This design was run with modified .lib files in place of the original ASAP7 PDK's. Gate delays, capacitances and power were changed (see the excerpt below), so these are not the results of the original ASAP7. The PDK's .lef, .gds and wire RC files are unchanged.

[config.mk]
export PLATFORM = asap7
export DESIGN_NAME = dmem_arbiter
export DESIGN_NICKNAME = d
export VERILOG_FILES = /design/src/rtl/dmem_pkg.sv /design/src/rtl/dmem_arbiter_load_extract.sv /design/src/rtl/dmem_arbiter.sv
export SDC_FILE = /design/constraint.sdc
export NUM_CORES = 1
export LEC_CHECK = 0
export ABC_AREA = 1
export BC_NLDM_LIB_FILES = /design/modified/asap7sc7p5t_AO_RVT_FF_nldm_211120.lib /design/modified/asap7sc7p5t_INVBUF_RVT_FF_nldm_220122.lib /design/modified/asap7sc7p5t_OA_RVT_FF_nldm_211120.lib /design/modified/asap7sc7p5t_SIMPLE_RVT_FF_nldm_211120.lib /design/modified/asap7sc7p5t_SEQ_RVT_FF_nldm_220123.lib
export CAP_MARGIN = 20
export CORE_ASPECT_RATIO = 2
export CORE_MARGIN = 1.2
export CORE_UTILIZATION = 51
export CORNER = BC
export DETAILED_ROUTE_END_ITERATION = 8
export DONT_BUFFER_PORTS = 1
export GPL_TIMING_DRIVEN = 0
export PLACE_DENSITY_LB_ADDON = 0.3
export SYNTH_ARGS = -nofsm -noshare
export SYNTH_HDL_FRONTEND = slang
export SYNTH_SLANG_ARGS = --single-unit
[constraint.sdc]
# times in ps, capacitances in fF
create_clock -name clk -period 160 [get_ports clk]
set_input_delay 32 -clock clk [delete_from_list [all_inputs] [get_ports clk]]
set_output_delay 32 -clock clk [all_outputs]
set_load 5 [all_outputs]
[src/rtl/dmem_pkg.sv]
// Shared definitions for the data-memory arbiter: access-size encodings, issue states
// and the access legality check.
package dmem_pkg;

   localparam logic [2:0] ST_B  = 3'b000;
   localparam logic [2:0] ST_H  = 3'b001;
   localparam logic [2:0] ST_W  = 3'b010;

   localparam logic [2:0] LD_B  = 3'b000;
   localparam logic [2:0] LD_H  = 3'b001;
   localparam logic [2:0] LD_W  = 3'b010;
   localparam logic [2:0] LD_BU = 3'b100;
   localparam logic [2:0] LD_HU = 3'b101;

   typedef enum logic [1:0] {
      ISS_NONE = 2'd0,
      ISS_CORE = 2'd1,
      ISS_HOST = 2'd2
   } iss_state_e;

   // True when the access is misaligned for its size or uses an undefined size code.
   function automatic logic misaligned(input logic       we,
                                       input logic [2:0] store_sel,
                                       input logic [2:0] load_sel,
                                       input logic [1:0] addr_lo);
      logic bad;
      bad = 1'b0;
      if (we) begin
         case (store_sel)
            ST_B:    bad = 1'b0;
            ST_H:    bad = addr_lo[0];
            ST_W:    bad = |addr_lo;
            default: bad = 1'b1;
         endcase
      end else begin
         case (load_sel)
            LD_B, LD_BU: bad = 1'b0;
            LD_H, LD_HU: bad = addr_lo[0];
            LD_W:        bad = |addr_lo;
            default:     bad = 1'b1;
         endcase
      end
      return bad;
   endfunction

endpackage

[src/rtl/dmem_arbiter_load_extract.sv]
// Load lane extraction: selects the byte/half addressed by offset and sign/zero extends it.
module load_extract
   import dmem_pkg::*;
(
   input  logic [31:0] word,
   input  logic [1:0]  offset,
   input  logic [2:0]  load_sel,
   output logic [31:0] result
);

   logic [7:0]  lane_b;
   logic [15:0] lane_h;

   always_comb begin
      lane_b = word[{offset, 3'b000} +: 8];
      lane_h = offset[1] ? word[31:16] : word[15:0];
      case (load_sel)
         LD_B:    result = {{24{lane_b[7]}}, lane_b};
         LD_BU:   result = {24'h000000, lane_b};
         LD_H:    result = {{16{lane_h[15]}}, lane_h};
         LD_HU:   result = {16'h0000, lane_h};
         default: result = word;
      endcase
   end

endmodule

[src/rtl/dmem_arbiter.sv]
// Arbitrates the single-port dmem between the MEM stage and the host/loader port.
// Core load lane extraction is built only when DMEM_ARB_LOAD_EXT_EN is defined.
module dmem_arbiter
   import dmem_pkg::*;
#(
   parameter int unsigned STARVE_LIMIT = 4,
   parameter int unsigned AW           = 11
) (
   input  logic          clk,
   input  logic          rst,

   input  logic          core_req,
   input  logic          core_we,
   input  logic [2:0]    core_store_sel,
   input  logic [2:0]    core_load_sel,
   input  logic [AW-1:0] core_addr,
   input  logic [31:0]   core_wdata,
   output logic          core_stall,
   output logic          core_rvalid,
   output logic [31:0]   core_rdata,
   output logic          core_err,

   input  logic          host_req,
   input  logic          host_we,
   input  logic [AW-1:0] host_addr,
   input  logic [31:0]   host_wdata,
   output logic          host_ready,
   output logic          host_rvalid,
   output logic [31:0]   host_rdata,

   output logic          write_enable_dmem,
   output logic [2:0]    store_sel_M,
   output logic [AW-1:0] mem_WA,
   output logic [31:0]   mem_WD,
   input  logic [31:0]   mem_RD
);

   localparam logic [3:0] LIMIT = 4'(STARVE_LIMIT);

   logic          host_grant;
   logic          core_grant;
   logic          core_legal;
   logic [3:0]    starve_cnt;

   iss_state_e    iss_state;
   logic          iss_we;
   logic          iss_err;
   logic [2:0]    iss_store_sel;
   logic [AW-1:0] iss_addr;
   logic [31:0]   iss_wdata;
   logic [31:0]   core_word;

   // Grants are held off while reset is asserted so every output reads 0 during reset.
   always_comb begin
      host_grant = !rst && host_req && (!core_req || (starve_cnt == LIMIT));
      core_grant = !rst && core_req && !host_grant;
      core_legal = !misaligned(core_we, core_store_sel, core_load_sel, core_addr[1:0]);
   end

   assign core_stall = core_req & host_grant;
   assign host_ready = host_grant;

   always_ff @(posedge clk or posedge rst) begin
      if (rst) begin
         starve_cnt <= 4'd0;
      end else if (!host_req || host_grant) begin
         starve_cnt <= 4'd0;
      end else if (core_grant && (starve_cnt != LIMIT)) begin
         starve_cnt <= starve_cnt + 4'd1;
      end
   end

`ifdef DMEM_ARB_LOAD_EXT_EN
   logic [2:0] iss_load_sel;

   always_ff @(posedge clk or posedge rst) begin
      if (rst) begin
         iss_load_sel <= 3'b000;
      end else if (host_grant) begin
         iss_load_sel <= LD_W;
      end else if (core_grant) begin
         iss_load_sel <= core_load_sel;
      end
   end

   load_extract u_load_extract (
      .word     (mem_RD),
      .offset   (iss_addr[1:0]),
      .load_sel (iss_load_sel),
      .result   (core_word)
   );
`else
   assign core_word = mem_RD;
`endif

   // Issue stage: one accepted request lives here for exactly one cycle.
   always_ff @(posedge clk or posedge rst) begin
      if (rst) begin
         iss_state     <= ISS_NONE;
         iss_we        <= 1'b0;
         iss_err       <= 1'b0;
         iss_store_sel <= 3'b000;
         iss_addr      <= '0;
         iss_wdata     <= 32'h0;
      end else begin
         iss_err <= core_grant && !core_legal;
         if (host_grant) begin
            iss_state     <= ISS_HOST;
            iss_we        <= host_we;
            iss_store_sel <= ST_W;
            iss_addr      <= {host_addr[AW-1:2], 2'b00};
            iss_wdata     <= host_wdata;
         end else if (core_grant && core_legal) begin
            iss_state     <= ISS_CORE;
            iss_we        <= core_we;
            iss_store_sel <= core_store_sel;
            iss_addr      <= core_addr;
            iss_wdata     <= core_wdata;
         end else begin
            iss_state <= ISS_NONE;
            iss_we    <= 1'b0;
         end
      end
   end

   // dmem drive comes straight from the issue register, so reset drops it asynchronously.
   always_comb begin
      write_enable_dmem = 1'b0;
      store_sel_M       = 3'b000;
      mem_WA            = '0;
      mem_WD            = 32'h0;
      if (iss_state != ISS_NONE) begin
         write_enable_dmem = iss_we;
         store_sel_M       = iss_store_sel;
         mem_WA            = iss_addr;
         mem_WD            = iss_wdata;
      end
   end

   always_ff @(posedge clk or posedge rst) begin
      if (rst) begin
         core_rvalid <= 1'b0;
         core_rdata  <= 32'h0;
         core_err    <= 1'b0;
         host_rvalid <= 1'b0;
         host_rdata  <= 32'h0;
      end else begin
         core_rvalid <= (iss_state == ISS_CORE) && !iss_we;
         host_rvalid <= (iss_state == ISS_HOST) && !iss_we;
         core_err    <= iss_err;
         if ((iss_state == ISS_CORE) && !iss_we) begin
            core_rdata <= core_word;
         end
         if ((iss_state == ISS_HOST) && !iss_we) begin
            host_rdata <= mem_RD;
         end
      end
   end

endmodule

[asap7_excerpts/config.mk]
# Excerpt of asap7/config.mk
# A value set with ?= is a default, which the design's own settings replace.
export DONT_USE_CELLS          = *x1p*_ASAP7* *xp*_ASAP7*
export DONT_USE_CELLS          += SDF* ICG*
export PLACE_DENSITY ?= 0.60
export MIN_ROUTING_LAYER       ?= M2
export MIN_CLK_ROUTING_LAYER   ?= M4
export MAX_ROUTING_LAYER       ?= M7
[asap7_excerpts/tech.lef]
# Excerpt of asap7/lef/asap7_tech_1x_201209.lef
LAYER M2
  TYPE ROUTING ;
  DIRECTION HORIZONTAL ;
  WIDTH 0.018 ;
  PITCH 0.045 0.036 ;
END M2
LAYER M3
  TYPE ROUTING ;
  DIRECTION VERTICAL ;
  PITCH 0.036 ;
  WIDTH 0.018 ;
END M3
LAYER M4
  TYPE ROUTING ;
  DIRECTION HORIZONTAL ;
  PITCH 0.048 ;
  WIDTH 0.024 ;
END M4
LAYER M5
  TYPE ROUTING ;
  DIRECTION VERTICAL ;
  PITCH 0.048 ;
  WIDTH 0.024 ;
END M5
LAYER M6
  TYPE ROUTING ;
  DIRECTION HORIZONTAL ;
  PITCH 0.064 ;
  WIDTH 0.032 ;
END M6
LAYER M7
  TYPE ROUTING ;
  DIRECTION VERTICAL ;
  PITCH 0.064 ;
  WIDTH 0.032 ;
  TYPE ROUTING ;
  DIRECTION VERTICAL ;
END M7
# Excerpt of asap7/lef/asap7sc7p5t_28_R_1x_220121a.lef
SITE asap7sc7p5t
  CLASS CORE ;
  SIZE 0.054 BY 0.270 ;
END asap7sc7p5t
[asap7_excerpts/setRC.tcl]
# Excerpt of asap7/setRC.tcl
# kohm/um and fF/um, for estimates until the routed wires are extracted.
set_layer_rc -layer M2 -resistance 4.62311E-02 -capacitance 1.84542E-01
set_layer_rc -layer M3 -resistance 3.63251E-02 -capacitance 1.53955E-01
set_layer_rc -layer M4 -resistance 2.03083E-02 -capacitance 1.89434E-01
set_layer_rc -layer M5 -resistance 1.93005E-02 -capacitance 1.71593E-01
set_layer_rc -layer M6 -resistance 1.18619E-02 -capacitance 1.76146E-01
set_layer_rc -layer M7 -resistance 1.25311E-02 -capacitance 1.47030E-01
set_wire_rc -signal -resistance 3.23151E-02 -capacitance 1.73323E-01
set_wire_rc -clock -resistance 5.13971E-02 -capacitance 1.44549E-01
[asap7_excerpts/modified/cells.lib]
/* Modified .lib (not the original ASAP7 values) */
/* Excerpt of the modified library that the flow read. It holds, for a selection of cell families,
   the type with the most total area after synthesis of run 1. It also covers part of the worst
   setup path after synthesis of run 1. Some of that path's arcs have their delay table, with only
   the index points near the path's slews and loads. Further tables are examples, with their first
   few index points only. All files have the units and conditions of the first. Everything else is
   left out. */
/* /design/modified/asap7sc7p5t_AO_RVT_FF_nldm_211120.lib (modified) */
library (asap7sc7p5t_AO_RVT_FF_nldm_211120) {
  delay_model : table_lookup;
  capacitive_load_unit (1,ff);
  leakage_power_unit : "1pW";
  time_unit : "1ps";
  voltage_unit : "1V";
  input_threshold_pct_fall : 50;
  input_threshold_pct_rise : 50;
  nom_voltage : 0.77;
  output_threshold_pct_fall : 50;
  output_threshold_pct_rise : 50;
  slew_lower_threshold_pct_fall : 10;
  slew_lower_threshold_pct_rise : 10;
  slew_upper_threshold_pct_fall : 90;
  slew_upper_threshold_pct_rise : 90;
  lu_table_template (delay_template_7x7_x1) {
    variable_1 : input_net_transition;
    variable_2 : total_output_net_capacitance;
  }
  cell (AOI211x1_ASAP7_75t_R) {
    area : 0.17496;
    leakage_power () {
      value : 32.1148;
    }
    pin (Y) {
      direction : output;
      function : "(!A1 * !B * !C) + (!A2 * !B * !C)";
    }
    pin (A1) {
      direction : input;
      capacitance : 0.668512;
    }
    pin (A2) {
      direction : input;
      capacitance : 0.72781;
    }
    pin (B) {
      direction : input;
      capacitance : 0.711803;
    }
    pin (C) {
      direction : input;
      capacitance : 0.773566;
    }
  }
  cell (AOI21x1_ASAP7_75t_R) {
    area : 0.11664;
    pin (Y) {
      direction : output;
      function : "(!A1 * !B) + (!A2 * !B)";
      timing () {
        related_pin : "A2";
        timing_sense : negative_unate;
        timing_type : combinational;
        cell_rise (delay_template_7x7_x1) {
          index_1 ("5, 10, 20");
          index_2 ("2.88, 5.76");
          values ( \
            "9.59154, 14.9288", \
            "10.4834, 15.8182", \
            "12.2369, 17.6244" \
          );
        }
      }
    }
    pin (A1) {
      direction : input;
      capacitance : 0.905047;
    }
    pin (A2) {
      direction : input;
      capacitance : 0.795532;
    }
    pin (B) {
      direction : input;
      capacitance : 0.906383;
    }
  }
}
/* /design/modified/asap7sc7p5t_INVBUF_RVT_FF_nldm_220122.lib (modified) */
library (asap7sc7p5t_INVBUF_RVT_FF_nldm_211120) {
  lu_table_template (delay_template_7x7_x1) {
    variable_1 : input_net_transition;
    variable_2 : total_output_net_capacitance;
  }
  cell (BUFx2_ASAP7_75t_R) {
    area : 0.0729;
    leakage_power () {
      value : 54.7965;
    }
    pin (Y) {
      direction : output;
      function : "A";
    }
    pin (A) {
      direction : input;
      capacitance : 0.478945;
    }
  }
  cell (BUFx3_ASAP7_75t_R) {
    area : 0.08748;
    pin (Y) {
      direction : output;
      function : "A";
      timing () {
        related_pin : "A";
        timing_sense : positive_unate;
        timing_type : combinational;
        cell_rise (delay_template_7x7_x1) {
          index_1 ("5, 10, 20");
          index_2 ("2.88, 5.76, 11.52");
          values ( \
            "10.3511, 12.6114, 16.7569", \
            "11.5265, 13.7782, 17.9178", \
            "13.6461, 15.9076, 20.0136" \
          );
        }
      }
    }
    pin (A) {
      direction : input;
      capacitance : 0.575616;
    }
  }
  cell (INVx1_ASAP7_75t_R) {
    area : 0.04374;
    leakage_power () {
      value : 19.8959;
    }
    pin (Y) {
      direction : output;
      function : "!A";
      timing () {
        related_pin : "A";
        timing_sense : negative_unate;
        timing_type : combinational;
        cell_fall (delay_template_7x7_x1) {
          index_1 ("5, 10");
          index_2 ("0.72, 1.44, 2.88, 5.76");
          values ( \
            "2.67533, 3.63591, 5.54573, 9.34754", \
            "3.36895, 4.52392, 6.48073, 10.2455" \
          );
        }
      }
    }
    pin (A) {
      direction : input;
      capacitance : 0.60167;
    }
  }
  cell (INVx2_ASAP7_75t_R) {
    area : 0.05832;
    pin (Y) {
      direction : output;
      function : "!A";
      timing () {
        related_pin : "A";
        timing_sense : negative_unate;
        timing_type : combinational;
        cell_rise (delay_template_7x7_x1) {
          index_1 ("10, 20, 40");
          index_2 ("1.44, 2.88, 5.76, 11.52");
          values ( \
            "3.57815, 4.86168, 7.02833, 11.3794", \
            "4.7076, 6.41985, 9.02817, 13.3773", \
            "6.25746, 8.52213, 12.0613, 17.2957" \
          );
        }
      }
    }
    pin (A) {
      direction : input;
      capacitance : 1.162;
    }
  }
}
/* /design/modified/asap7sc7p5t_OA_RVT_FF_nldm_211120.lib (modified) */
library (asap7sc7p5t_OA_RVT_FF_nldm_211120) {
  lu_table_template (delay_template_7x7_x1) {
    variable_1 : input_net_transition;
    variable_2 : total_output_net_capacitance;
  }
  cell (OAI21x1_ASAP7_75t_R) {
    area : 0.11664;
    leakage_power () {
      value : 54.029;
    }
    pin (Y) {
      direction : output;
      function : "(!A1 * !A2) + (!B)";
      timing () {
        related_pin : "A1";
        timing_sense : negative_unate;
        timing_type : combinational;
        cell_rise (delay_template_7x7_x1) {
          index_1 ("5, 10, 20");
          index_2 ("0.72, 1.44");
          values ( \
            "6.78545, 8.49064", \
            "8.12527, 9.80371", \
            "10.3613, 12.4373" \
          );
        }
      }
    }
    pin (A1) {
      direction : input;
      capacitance : 1.18964;
    }
    pin (A2) {
      direction : input;
      capacitance : 1.03576;
    }
    pin (B) {
      direction : input;
      capacitance : 1.32373;
    }
  }
}
/* /design/modified/asap7sc7p5t_SIMPLE_RVT_FF_nldm_211120.lib (modified) */
library (asap7sc7p5t_SIMPLE_RVT_FF_nldm_250407) {
  lu_table_template (delay_template_7x7) {
    variable_1 : input_net_transition;
    variable_2 : total_output_net_capacitance;
  }
  power_lut_template (power_template_7x7) {
    variable_1 : input_transition_time;
    variable_2 : total_output_net_capacitance;
  }
  cell (AND3x1_ASAP7_75t_R) {
    area : 0.08748;
    cell_leakage_power : 43.2031;
    leakage_power () {
      value : 43.2031;
    }
    pin (Y) {
      direction : output;
      function : "(A * B * C)";
      timing () {
        related_pin : "A";
        timing_sense : positive_unate;
        timing_type : combinational;
        cell_rise (delay_template_7x7) {
          index_1 ("5, 10, 20");
          index_2 ("0.72, 1.44");
          values ( \
            "11.0637, 12.8619", \
            "11.9458, 13.7339", \
            "13.6942, 15.4917" \
          );
        }
      }
    }
    pin (A) {
      direction : input;
      capacitance : 0.614123;
    }
    pin (B) {
      direction : input;
      capacitance : 0.5757;
    }
    pin (C) {
      direction : input;
      capacitance : 0.606692;
    }
  }
  cell (NAND2x1_ASAP7_75t_R) {
    area : 0.08748;
    cell_leakage_power : 30.6696;
    leakage_power () {
      value : 30.6696;
    }
    pin (Y) {
      direction : output;
      function : "(!A) + (!B)";
      timing () {
        related_pin : "A";
        timing_sense : negative_unate;
        timing_type : combinational;
        cell_rise (delay_template_7x7) {
          index_1 ("20, 40");
          index_2 ("0.72, 1.44");
          values ( \
            "9.09778, 10.8713", \
            "12.2044, 14.4837" \
          );
        }
      }
      internal_power () {
        related_pin : "B";
        rise_power (power_template_7x7) {
          index_1 ("5, 10, 20");
          index_2 ("0.72, 1.44, 2.88");
          values ( \
            "0.383308, 0.41908, 0.45181", \
            "0.3496, 0.380635, 0.416734", \
            "0.337683, 0.356249, 0.381158" \
          );
        }
      }
    }
    pin (A) {
      direction : input;
      capacitance : 0.776866;
    }
    pin (B) {
      direction : input;
      capacitance : 0.777996;
    }
  }
  cell (NOR2x1_ASAP7_75t_R) {
    area : 0.08748;
    cell_leakage_power : 24.7714;
    leakage_power () {
      value : 24.7714;
    }
    pin (Y) {
      direction : output;
      function : "(!A * !B)";
      internal_power () {
        related_pin : "B";
        rise_power (power_template_7x7) {
          index_1 ("5, 10, 20");
          index_2 ("0.72, 1.44, 2.88");
          values ( \
            "0.699332, 0.715494, 0.728492", \
            "0.681364, 0.694766, 0.712429", \
            "0.678188, 0.684989, 0.696253" \
          );
        }
      }
    }
    pin (A) {
      direction : input;
      capacitance : 1.08944;
    }
    pin (B) {
      direction : input;
      capacitance : 1.10419;
    }
  }
  cell (NOR2x2_ASAP7_75t_R) {
    area : 0.1458;
    pin (Y) {
      direction : output;
      function : "(!A * !B)";
      timing () {
        related_pin : "B";
        timing_sense : negative_unate;
        timing_type : combinational;
        cell_fall (delay_template_7x7) {
          index_1 ("20, 40, 80");
          index_2 ("2.88, 5.76, 11.52");
          values ( \
            "7.39392, 10.078, 14.5146", \
            "9.37606, 12.8851, 18.3831", \
            "12.0275, 16.6547, 23.9091" \
          );
        }
      }
    }
    pin (A) {
      direction : input;
      capacitance : 2.10831;
    }
    pin (B) {
      direction : input;
      capacitance : 2.22658;
    }
  }
  cell (TIEHIx1_ASAP7_75t_R) {
    area : 0.04374;
    cell_leakage_power : 0.397829;
    leakage_power () {
      value : 0.397829;
    }
    pin (H) {
      direction : output;
      function : "1";
    }
  }
  cell (XOR2x2_ASAP7_75t_R) {
    area : 0.16038;
    cell_leakage_power : 61.5108;
    leakage_power () {
      value : 61.5108;
    }
    pin (Y) {
      direction : output;
      function : "(A * !B) + (!A * B)";
      timing () {
        related_pin : "A";
        timing_sense : non_unate;
        timing_type : combinational;
        cell_rise (delay_template_7x7) {
          index_1 ("5, 10, 20");
          index_2 ("1.44, 2.88");
          values ( \
            "16.899, 18.7903", \
            "17.9725, 19.8668", \
            "19.8394, 21.7353" \
          );
        }
      }
    }
    pin (A) {
      direction : input;
      capacitance : 0.657245;
    }
    pin (B) {
      direction : input;
      capacitance : 0.713948;
    }
  }
}
/* /design/modified/asap7sc7p5t_SEQ_RVT_FF_nldm_220123.lib (modified) */
library (asap7sc7p5t_SEQ_RVT_FF_nldm_220123) {
  lu_table_template (delay_template_7x7) {
    variable_1 : input_net_transition;
    variable_2 : total_output_net_capacitance;
  }
  power_lut_template (passive_power_template_7x1) {
    variable_1 : input_transition_time;
  }
  cell (DFFASRHQNx1_ASAP7_75t_R) {
    area : 0.37908;
    leakage_power () {
      value : 85.802;
    }
    pin (QN) {
      direction : output;
      function : "IQN";
      timing () {
        related_pin : "CLK";
        timing_sense : non_unate;
        timing_type : rising_edge;
        cell_fall (delay_template_7x7) {
          index_1 ("5, 10, 20");
          index_2 ("1.44, 2.88, 5.76");
          values ( \
            "33.5658, 38.808, 46.8036", \
            "34.8417, 40.0844, 48.0777", \
            "37.1623, 42.4123, 50.4059" \
          );
        }
      }
    }
    pin (CLK) {
      direction : input;
      capacitance : 0.342143;
      internal_power () {
        when : "(!D * !RESETN * !SETN * !QN)";
        rise_power (passive_power_template_7x1) {
          index_1 ("5, 10, 20");
          values ( \
            "0.3345, 0.32966, 0.324972" \
          );
        }
      }
    }
    pin (D) {
      direction : input;
      capacitance : 0.423932;
    }
    pin (RESETN) {
      direction : input;
      capacitance : 0.545978;
    }
    pin (SETN) {
      direction : input;
      capacitance : 0.791833;
    }
    ff (IQN,IQNN) {
      clear : "!SETN";
      clocked_on : "CLK";
      next_state : "!D";
      preset : "!RESETN";
    }
  }
}
The following results are with the modified .lib, not the original.
-- Use of the excerpt's cells after synthesis of run 1
- cells by type (library cell ; count ; area (sq um)):
    DFFASRHQNx1 ; 121 ; 45.869
    NOR2x1 ; 206 ; 18.021
    NAND2x1 ; 144 ; 12.597
    AOI211x1 ; 41 ; 7.173
    INVx1 ; 138 ; 6.036
    BUFx2 ; 32 ; 2.333
    AOI21x1 ; 8 ; 0.933
    BUFx3 ; 7 ; 0.612
    AND3x1 ; 5 ; 0.437
    XOR2x2 ; 1 ; 0.160
    NOR2x2 ; 1 ; 0.146
    OAI21x1 ; 1 ; 0.117
    INVx2 ; 1 ; 0.058
    TIEHIx1 ; 1 ; 0.044
    types not in the excerpt (9) ; 77 ; 7.727
    total ; 784 ; 102.264

-- Cell delays on the worst setup path before layout of run 1
OpenSTA, ideal clock, no wires.
- kind: flip-flop to output port
- clock arrival at the launching flip-flop: 0.0 ps
- arc by arc (library cell ; pins ; transitions ; input transition (ps) ; load (fF) ; arc delay (ps)):
    DFFASRHQNx1 ; CLK->QN ; rise->fall ; 0.0 ; 3.01 ; 37.9
    NAND2x1 ; A->Y ; fall->rise ; 22.8 ; 0.60 ; 9.2
    INVx1 ; A->Y ; rise->fall ; 9.4 ; 1.90 ; 5.0
    AOI21x1 ; A2->Y ; fall->rise ; 6.6 ; 4.22 ; 12.4
    NOR2x2 ; B->Y ; rise->fall ; 21.6 ; 4.89 ; 9.5
    INVx2 ; A->Y ; fall->rise ; 11.1 ; 3.86 ; 5.8
    BUFx3 ; A->Y ; rise->rise ; 7.9 ; 8.10 ; 15.0
    NOR2x1 ; B->Y ; rise->fall ; 15.0 ; 5.00 ; 12.2
- arrival: 107.0 ps
- required time: 128.0 ps
- slack: 21.0 ps

The following results are with the modified .lib, not the original.
==> key figures, run 1 <==
Outcome
  • Status: finished with violations
  • Failing checks: negative setup slack

Route
  • DR WL/cell: around 1.9 um
  • Initial drt markers: 65
  • Via count: 7,446
  • TritonRoute pass-1 iters: 4
  • Antenna Nets Post-Route: 0
  • Drt total wl: 2512 um
  • Via density: 5.741
  • DRC violations left: 0

Synth
  • Ys Warns: 1
  • Synth cell types: 23
  • #FFs+latches synth: 121
  • Post-synthesis sequential area ratio: 0.4485
  • Mapped Cells: 784
  • Synthesized area per cell: between 0.1 and 0.15 sq um
  • Cell Area, Synth: 102.3 sq um

Floorplanning
  • Core area: 195.8 sq um
  • Starting Density: 0.5222
  • Die Area: 278.3 sq um
  • Core Rows: 73
  • Ports: between 200 and 250
  • Die W: ~12 um
  • Die Height: between 20 and 25 um

Final layout
  • Most common cell after layout, fill and taps aside: BUFx2
  • Fraction of layout cells with a size suffix above 1: 0.3006
  • Area Overhead vs Synth: 34.80%
  • Most frequent cells in the layout: 220 x BUFx2, 158 x NOR2x1, 144 x NAND2x1
  • Post-route core utilization: 0.7039
  • Antenna diodes: 0
  • NumNets Final: 1,269

Clocking
  • Worst skew pair latency: approximately 44 ps
  • CTS tree: built
  • Clock root cell: BUFx4
  • CTS Sinks: 121
  • CTS clk-pin slew, worst paths: 8 ps
  • Clock Path Buffers: 2
  • Cts bufs inserted: 17
  • # H-tree levels: 4

STA
  • Max Fclk: between 5 and 6 GHz
  • Min Clock Period, post-route: 171.9 ps
  • Unrepaired setup endpoints after global routing: yes
  • Fin Setup TNS: -118.9 ps
  • Period utilization: 1.074
  • Setup WS post-layout: -11.89 ps
  • Fin. max-slew vios: 0
  • Worst slew pin tran: approximately 120 ps
  • Worst slew margin: 0.6195
  • Final setup fails: 38
  • Clock skew: just over 3 ps
  • Final Hold Fails: 0

Power
  • Total power draw: 4.089 mW
  • IR drop worst, VDD: 15,480 uV
  • Switching pwr: 1.332 mW
  • Flop pwr share: 0.365
  • Combinational share of power: 0.339
  • Static Leakage: ~38 nW
  • P_int: around 2.8 mW
  • Sw Ratio: 0.3258
  • PD cells: between 20,000 and 30,000 nW/um^2
  • Clock network power share: 0.296

GRT
  • Largest net degree at the start of global routing: 45
  • Vias in the first global route: ~7,500
  • Grt total ovfl: 0
  • Global-route wire length before repair: approximately 3900 um
  • Gr usage total: 0.1118

Flow run
  • Max-Cap Viols: 0

Placed design
  • Dpl hpwl: 1906 um
  • Routability cong.: around 0.57
  • Post-Place Worst Slack: 5.527 ps
  • Number of port buffers: 0

Critical path
  • Worst Path Required: 128 ps
  • CP endpoint kind: output pin
  • Startpoint type of the worst setup path: flip-flop
  • CP Max Fanout: 6
  • Setup CP Type: flip-flop to output pin
  • Reg2Reg Depth: 9
  • Worst path arrival time: 140 ps

Min path
  • Hold Crit Class: input port to flip-flop
  • Worst Hold Depth: 5
-- sequential cells by signal (all words and copies together) (netlist names) --
signal and cells:
core_rvalid 1, host_rvalid 1, iss_err 1, starve_cnt 4, core_rdata 32, iss_store_sel 3
iss_state 2, iss_addr 11, iss_we 1, host_rdata 32, core_err 1, iss_wdata 32
-- synthesized netlist by cell type --
cell type	count	share of area
BUFx2	32	0.023
TIEHIx1	1	0.00043
AO32x1	1	0.0011
OA21x2	1	0.0010
BUFx3	7	0.0060
AND2x2	1	0.00086
AND3x1	5	0.0043
AO21x1	65	0.056
INVx1	138	0.059
NOR3x1	1	0.0016
NAND2x1	144	0.12
BUFx6f	1	0.0014
XOR2x2	1	0.0016
BUFx12f	4	0.010
AOI211x1	41	0.070
OAI21x1	1	0.0011
NOR2x1	206	0.18
NOR2x2	1	0.0014
DFFASRHQNx1	121	0.45
AOI21x1	8	0.0091
NAND2x2	1	0.0014
BUFx4f	2	0.0023
INVx2	1	0.00057
-- metal layers --
metal | up-vias | wire (um) | global-route usage
M5 | 0 | 120 | 0.03804
M2 | 3904 | 662 | 0.1822
M1 | 2931 | - | -
M4 | 121 | 298 | 0.05178
M3 | 490 | 1431 | 0.2657
M6 | 0 | 0 | 0
M7 | - | 0 | 0
-- what timing repair did --
| action | 4_1_cts | 5_1_grt |
|---|---|---|
| setup buffers | 13 | 3 |
| resized for setup | 89 | 6 |
| hold endpoints to repair | 115 | 0 |
| endpoints found under the setup margin | 49 | 49 |
| gates cloned | 5 | 1 |
| hold buffers | 193 | 0 |
| pin swaps | 3 | 4 |
-- worst max-delay path, cell delays in order (launching register included) --
cell,delay (ps)
DFFASRHQNx1,35
NAND2x1,9
INVx1,5
AOI21x1,10
NOR2x2,9
BUFx6f,12
BUFx12f,10
-- cell type report --
type                            count  area, sq um
Fill cell                         957        57.98
Multi-Input combinational cell    477        48.68
Sequential cell                   121        45.87
Timing Repair Buffer              217        17.58
Inverter                          139        6.138
Buffer                             45        5.293
Tie cell                          121        5.293
Tap cell                          146        4.257
Clock buffer                       21        4.126
Clock inverter                     10       0.6124
-- worst paths after layout --
path | slack [ps] | to | start
worst min register to register | 23 | core_err$_DFF_PP0_ | iss_err$_DFF_PP0_
worst max register to register | 7 | core_rdata[31]$_DFFE_PP0P_ | iss_state[0]$_DFF_PP0_
max in group asynchronous | 81 | host_rdata[3]$_DFFE_PP0P_ | rst
worst max-delay path | -12 | host_ready | starve_cnt[0]$_DFFE_PP0P_
worst min-delay path | 3 | iss_wdata[27]$_DFFE_PP0P_ | host_wdata[27]
min in group asynchronous | 5 | iss_addr[1]$_DFFE_PP0P_ | rst
-- logic make-up after synthesis --
family / count (synthesis) / share of synthesized area
buf+inv: 185 / 0.1024
other cells: 1 / 0.0004277
xor+xnor: 1 / 0.001568
compound gates: 117 / 0.1382
simple gates: 359 / 0.3090
flops: 121 / 0.4485
-- metrics by stage --
| step | hold slack [ps] | instance area (sq um) | cells |
|---|---|---|---|
| after global routing | 0.6849 | 137.9 | 1297 |
| final | 2.860 | 137.9 | 1297 |
| after floorplan | 23.07 | 107.5 | 904 |
| after CTS | 1.704 | 137.3 | 1293 |
| after global placement | 23.56 | 111.8 | 1050 |
| after detailed placement | 23.29 | 112.4 | 1052 |
-- power groups by stage --
stage	combinational [mW]	sequential, mW	clock, mW
2_1_floorplan	1.03	1.45	0
3_3_place_gp	1.10	1.47	0
3_5_place_dp	1.12	1.47	0
4_1_cts	1.38	1.49	1.22
5_1_grt	1.45	1.51	1.26
6_report	1.39	1.49	1.21
Note: power is estimated with default switching activity, not from simulation.
==> inputs of run 2 (changes only) <==
Settings changed: SKIP_LAST_GASP set to 1.
The following results are with the modified .lib, not the original.
==> run 2 against run 1 <==
The run still ends with negative setup slack unresolved; global-route usage unchanged; setup slack got worse by 0.31 ps; clock-buffer cell count unchanged; first-iteration DRC count increased by 6.2%; clock power about the same; routed wire length about the same; clock skew about the same; sequential share of layout area decreased by 0.098 points; fmax decreased by 0.18%; critical path depth unchanged; non-clock buffer count increased by 2; critical path type unchanged; largest power group unchanged.
==> key figures, run 2 (same netlist as run 1, synthesis figures left out) <==
GRT
  • Vias in the first global route: 7,495
  • Gr usage total: 0.1118
  • Largest net degree at the start of global routing: 45
  • Global-route wire length before repair: 3897 um
  • Grt total ovfl: 0

Power
  • Combinational share of power: 0.340
  • Switching pwr: 1.332 mW
  • P_int: roughly 2.8 mW
  • Flop pwr share: 0.365
  • Clock network power share: 0.295
  • PD cells: 29,610 nW/um^2
  • IR drop worst, VDD: 15,490 uV
  • Total power draw: 4.093 mW
  • Static Leakage: between 30 and 40 nW
  • Sw Ratio: 0.3253

Final layout
  • Final instance area: 138.3 sq um
  • NumNets Final: 1,271
  • Area Overhead vs Synth: 35.20%
  • Most frequent cells in the layout: 220 x BUFx2, 158 x NOR2x1, 144 x NAND2x1
  • Top Registers: core_rdata x32, host_rdata x32, iss_wdata x32
  • Fraction of layout cells with a size suffix above 1: 0.3018
  • Most common cell after layout, fill and taps aside: BUFx2
  • Antenna diodes: 0

Critical path
  • Startpoint type of the worst setup path: flip-flop
  • Worst path arrival time: 140 ps
  • CP Max Fanout: 6
  • Worst Path Required: 128 ps
  • CP Cell Sequence: NAND2x1 -> INVx1 -> AOI21x1 -> NOR2x2 -> BUFx6f -> BUFx12f
  • Delay-heaviest family, CP: flip-flops
  • CP endpoint kind: output pin
  • Setup CP Type: flip-flop to output pin
  • Crit path max-delay cell type: DFFASRHQNx1
  • CP bufs+invs: 3
  • Crit-path max cell delay: around 35 ps

STA
  • Worst slew margin: 0.6199
  • Final setup fails: 35
  • Min Clock Period, post-route: 172.2 ps
  • Fin Setup TNS: -74.82 ps
  • Clock skew: 3.085 ps
  • Period utilization: 1.076
  • Unrepaired setup endpoints after global routing: yes
  • Setup WS post-layout: -12.20 ps
  • Final Hold Fails: 0
  • Worst slew pin tran: 121.6 ps
  • WHS: 2.905 ps
  • Fin. max-slew vios: 0
  • Max Fclk: ~5.8 GHz

Min path
  • Hold Crit Class: input port to flip-flop

Clocking
  • # H-tree levels: 4
  • Worst skew pair latency: 44 ps
  • Cts bufs inserted: 17
  • CTS tree: built
  • Clock root cell: BUFx4
  • CTS Sinks: 121
  • Clock Path Buffers: 2
  • CTS clk-pin slew, worst paths: ~7.5 ps

Placed design
  • Number of port buffers: 0
  • Dpl cell area: between 100 and 150 sq um
  • Routability cong.: 0.5666
  • Post-Place Worst Slack: 5.527 ps
  • Dpl hpwl: approximately 1900 um

Outcome
  • Status: finished with violations
  • Failing checks: negative setup slack

Floorplanning
  • Die Area: 278.3 sq um
  • Core area: 195.8 sq um
  • Ports: 246
  • Starting Density: 0.5222
  • Die Height: 22.42 um
  • Die W: 12.41 um
  • Core Rows: 73

Flow run
  • Max-Cap Viols: 0

Route
  • DRC violations left: 0
  • TritonRoute pass-1 iters: 4
  • Via count: 7,461
  • Initial drt markers: 69
  • Drt total wl: 2514 um
  • Via density: about 5.7
  • Antenna Nets Post-Route: 0
  • DR WL/cell: 1.935 um
-- run 2: changes by cell type in the layout (fill, tap and decap cells not counted) --
cell	change
BUFx6f	+1
BUFx12f	+1
-- run 2: repair_timing --
| item | CTS | global route |
|---|---|---|
| hold buffers | 193 | 0 |
| endpoints found under the setup margin | 49 | 49 |
| setup buffers | 13 | 5 |
| gates cloned | 5 | 1 |
| pin swaps | 3 | 4 |
| resized for setup | 88 | 10 |
| endpoints found under the hold margin | 115 | 0 |
-- run 2: through the flow --
stage               std cells    util
global placement         1050  0.5707
global route             1299  0.7060
finish                   1299  0.7060
floorplan                 904       -
detailed placement       1052  0.5740
CTS                      1293  0.7008
-- run 2: area by class of cell --
cell class              instances  area, sq um
plain buffers                  45        5.293
clock buffers                  21        4.126
clock inverters                10       0.6124
fillers                       956        57.58
inverters                     139        6.138
multi-input cells             477        48.68
flip-flops and latches        121        45.87
well taps                     146        4.257
tie cells                     121        5.293
repair buffers                219        17.99
-- run 2: layer usage --
layer,wire (um),GRT usage,up-vias,part of all wire
M1,-,-,2935,-
M7,0,0,-,0
M4,297,0.05178,118,0.12
M2,663,0.1822,3917,0.26
M5,120,0.03804,0,0.048
M3,1432,0.2657,491,0.57
M6,0,0,0,0
-- run 2: worst reg2reg max path, stage by stage (launching register included) --
cell and delay [ps]:
DFFASRHQNx1 35, BUFx3 12, BUFx3 9, INVx1 3, AND3x1 12, BUFx2 20, BUFx2 28, NOR2x1 10
AO21x1 11, BUFx2 9
-- run 2: path summary, 6_finish.rpt --
| path | from | endpoint | slack (ps) | cells after the start |
|---|---|---|---|---|
| max | starve_cnt[0]$_DFFE_PP0P_ | host_ready | -12 | 6 |
| min in group asynchronous | rst | iss_addr[1]$_DFFE_PP0P_ | 5 | 1 |
| min reg2reg | iss_err$_DFF_PP0_ | core_err$_DFF_PP0_ | 23 | 1 |
| max reg2reg | iss_state[0]$_DFF_PP0_ | core_rdata[31]$_DFFE_PP0P_ | 7 | 9 |
| max in group asynchronous | rst | host_rdata[3]$_DFFE_PP0P_ | 80 | 3 |
| min | host_wdata[27] | iss_wdata[27]$_DFFE_PP0P_ | 3 | 5 |
-- run 2: power by group through the flow --
stage / Clock (mW) / Combinational [mW] / Sequential [mW]
2_1_floorplan: 0 / 1.03 / 1.45
3_3_place_gp: 0 / 1.10 / 1.47
3_5_place_dp: 0 / 1.12 / 1.47
4_1_cts: 1.22 / 1.38 / 1.49
5_1_grt: 1.26 / 1.45 / 1.51
6_report: 1.21 / 1.39 / 1.49
==> inputs of run 3 (changes only) <==
Settings changed: TNS_END_PERCENT set to 50.
The following results are with the modified .lib, not the original.
==> run 3 against run 2 <==
The run still ends with negative setup slack unresolved; non-clock buffer count down 2; total power shrank 0.15%; clock-buffer cell count unchanged; sequential share of layout area rose by 0.14 points; clock skew about the same; critical path type unchanged; critical endpoint unchanged.
==> key figures, run 3 (same netlist as run 1, synthesis figures left out) <==
Outcome
  • Status: finished with violations
  • Failing checks: negative setup slack

Final layout
  • Fillers: 960
  • Most common cell after layout, fill and taps aside: BUFx2
  • NumNets Final: 1,269
  • Register area: 45.87 sq um
  • Area of the multi-input gates: 48.62 sq um
  • Most frequent cells in the layout: 220 x BUFx2, 159 x NOR2x1, 144 x NAND2x1
  • Area Overhead vs Synth: 34.63%
  • Post-route core utilization: 0.7030
  • Top Registers: core_rdata x32, host_rdata x32, iss_wdata x32
  • Fraction of layout cells with a size suffix above 1: 0.2997
  • Antenna diodes: 0

Route
  • DR WL/cell: 1.941 um
  • Initial drt markers: 61
  • Via density: 5.766
  • Antenna Nets Post-Route: 0
  • TritonRoute pass-1 iters: 4
  • Drt total wl: 2517 um
  • DRC violations left: 0
  • Via count: 7,479

STA
  • Final setup fails: 28
  • Worst slew pin tran: roughly 120 ps
  • Fin. max-slew vios: 0
  • Unrepaired setup endpoints after global routing: yes
  • Min Clock Period, post-route: between 150 and 200 ps
  • Max Fclk: ~5.8 GHz
  • Final Hold Fails: 0
  • Worst slew margin: 0.6133
  • Clock skew: 3.052 ps
  • Setup WS post-layout: -12.08 ps
  • Period utilization: 1.075

Placed design
  • Number of port buffers: 0
  • Routability cong.: between 0.5 and 0.6
  • Dpl hpwl: 1906 um
  • Post-Place Worst Slack: 5.527 ps

Clocking
  • Cts bufs inserted: 17
  • CTS tree: built
  • CTS Sinks: about 120
  • Clock root cell: BUFx4
  • CTS clk-pin slew, worst paths: roughly 8.1 ps
  • Clock Path Buffers: 2
  • # H-tree levels: 4
  • Worst skew pair latency: about 44 ps

Critical path
  • Startpoint type of the worst setup path: flip-flop
  • CP Cell Sequence: NAND2x1 -> INVx1 -> AOI21x1 -> NOR2x2 -> BUFx6f -> BUFx12f
  • Setup CP Type: flip-flop to output pin
  • Worst Path Required: 128 ps
  • Crit path max-delay cell type: DFFASRHQNx1
  • Worst path arrival time: 140 ps
  • Reg2Reg Depth: 9
  • Crit-path max cell delay: 35 ps
  • CP endpoint kind: output pin
  • CP Max Fanout: 6

Power
  • Total power draw: 4.087 mW
  • PD cells: approximately 30,000 nW/um^2
  • IR drop worst, VDD: about 16,000 uV
  • Static Leakage: 37.46 nW

Floorplanning
  • Core Rows: 73
  • Core area: 195.8 sq um
  • Die W: 12.41 um
  • Die Height: 22.42 um
  • Die Area: roughly 280 sq um
  • Starting Density: 0.5222
  • Ports: 246

GRT
  • Gr usage total: 0.1117
  • Vias in the first global route: 7,485
  • Grt total ovfl: 0
  • Largest net degree at the start of global routing: 45
  • Global-route wire length before repair: 3891 um

Flow run
  • Max-Cap Viols: 0

Min path
  • Worst Hold Depth: 5
  • Hold Crit Class: input port to flip-flop
-- run 3: changes by cell type in the layout (fill, tap and decap cells not counted), sizes merged --
cell  change
BUF       -2
-- run 3: cell type report --
| type | instances | share of cell area |
|---|---|---|
| tap | 146 | 0.03092 |
| clock buffer | 21 | 0.02997 |
| timing repair buffer | 217 | 0.1269 |
| tie | 121 | 0.03844 |
| multi-input combinational | 477 | 0.3532 |
| clock inverter | 10 | 0.004448 |
| inverter | 139 | 0.04458 |
| buffer | 45 | 0.03844 |
| sequential | 121 | 0.3332 |
-- run 3: path summary, 6_finish.rpt --
path | start | to | slack, ps
max | starve_cnt[0]$_DFFE_PP0P_ | host_ready | -12
min | host_wdata[27] | iss_wdata[27]$_DFFE_PP0P_ | 2
max reg2reg | iss_state[0]$_DFF_PP0_ | core_rdata[31]$_DFFE_PP0P_ | 7
min reg2reg | iss_err$_DFF_PP0_ | core_err$_DFF_PP0_ | 23
max in group asynchronous | rst | host_rdata[3]$_DFFE_PP0P_ | 81
min in group asynchronous | rst | iss_addr[1]$_DFFE_PP0P_ | 5
-- run 3: where the power goes --
| part | internal (mW) | switching, mW | total [mW] |
|---|---|---|---|
| Sequential | 1.28 | 0.209 | 1.49 |
| Combinational | 0.638 | 0.747 | 1.38 |
| Clock | 0.834 | 0.376 | 1.21 |
-- run 3: critical path, delay by kind of cell (launching register included) --
kind | cells | cell delay (ps)
compound gates | 1 | 10
buf+inv | 3 | 28
flops | 1 | 35
simple gates | 2 | 18
-- run 3: routing by layer --
layer	vias up	wire (um)	GRT usage
M7	-	0	0
M1	2931	-	-
M3	499	1435	0.2656
M2	3928	664	0.1817
M5	0	121	0.03818
M6	0	0	0
M4	121	295	0.05135
-- run 3: repair_timing --
item,in CTS,in global routing
setup endpoints to repair,49,49
hold endpoints to repair,115,0
hold buffers,193,0
setup buffers,13,4
gates cloned,5,0
gates resized for setup,64,25
pin swaps,3,4
-- run 3: through the flow --
step,cell area (sq um),instances,TNS [ps],hold WS (ps)
after detailed placement,112.4,1052,0,23.29
after global routing,137.7,1297,-438.9,0.6849
after global placement,111.8,1050,0,23.56
after CTS,136.0,1293,-164.2,1.704
final,137.7,1297,-53.14,2.448
after floorplan,107.5,904,0,23.07
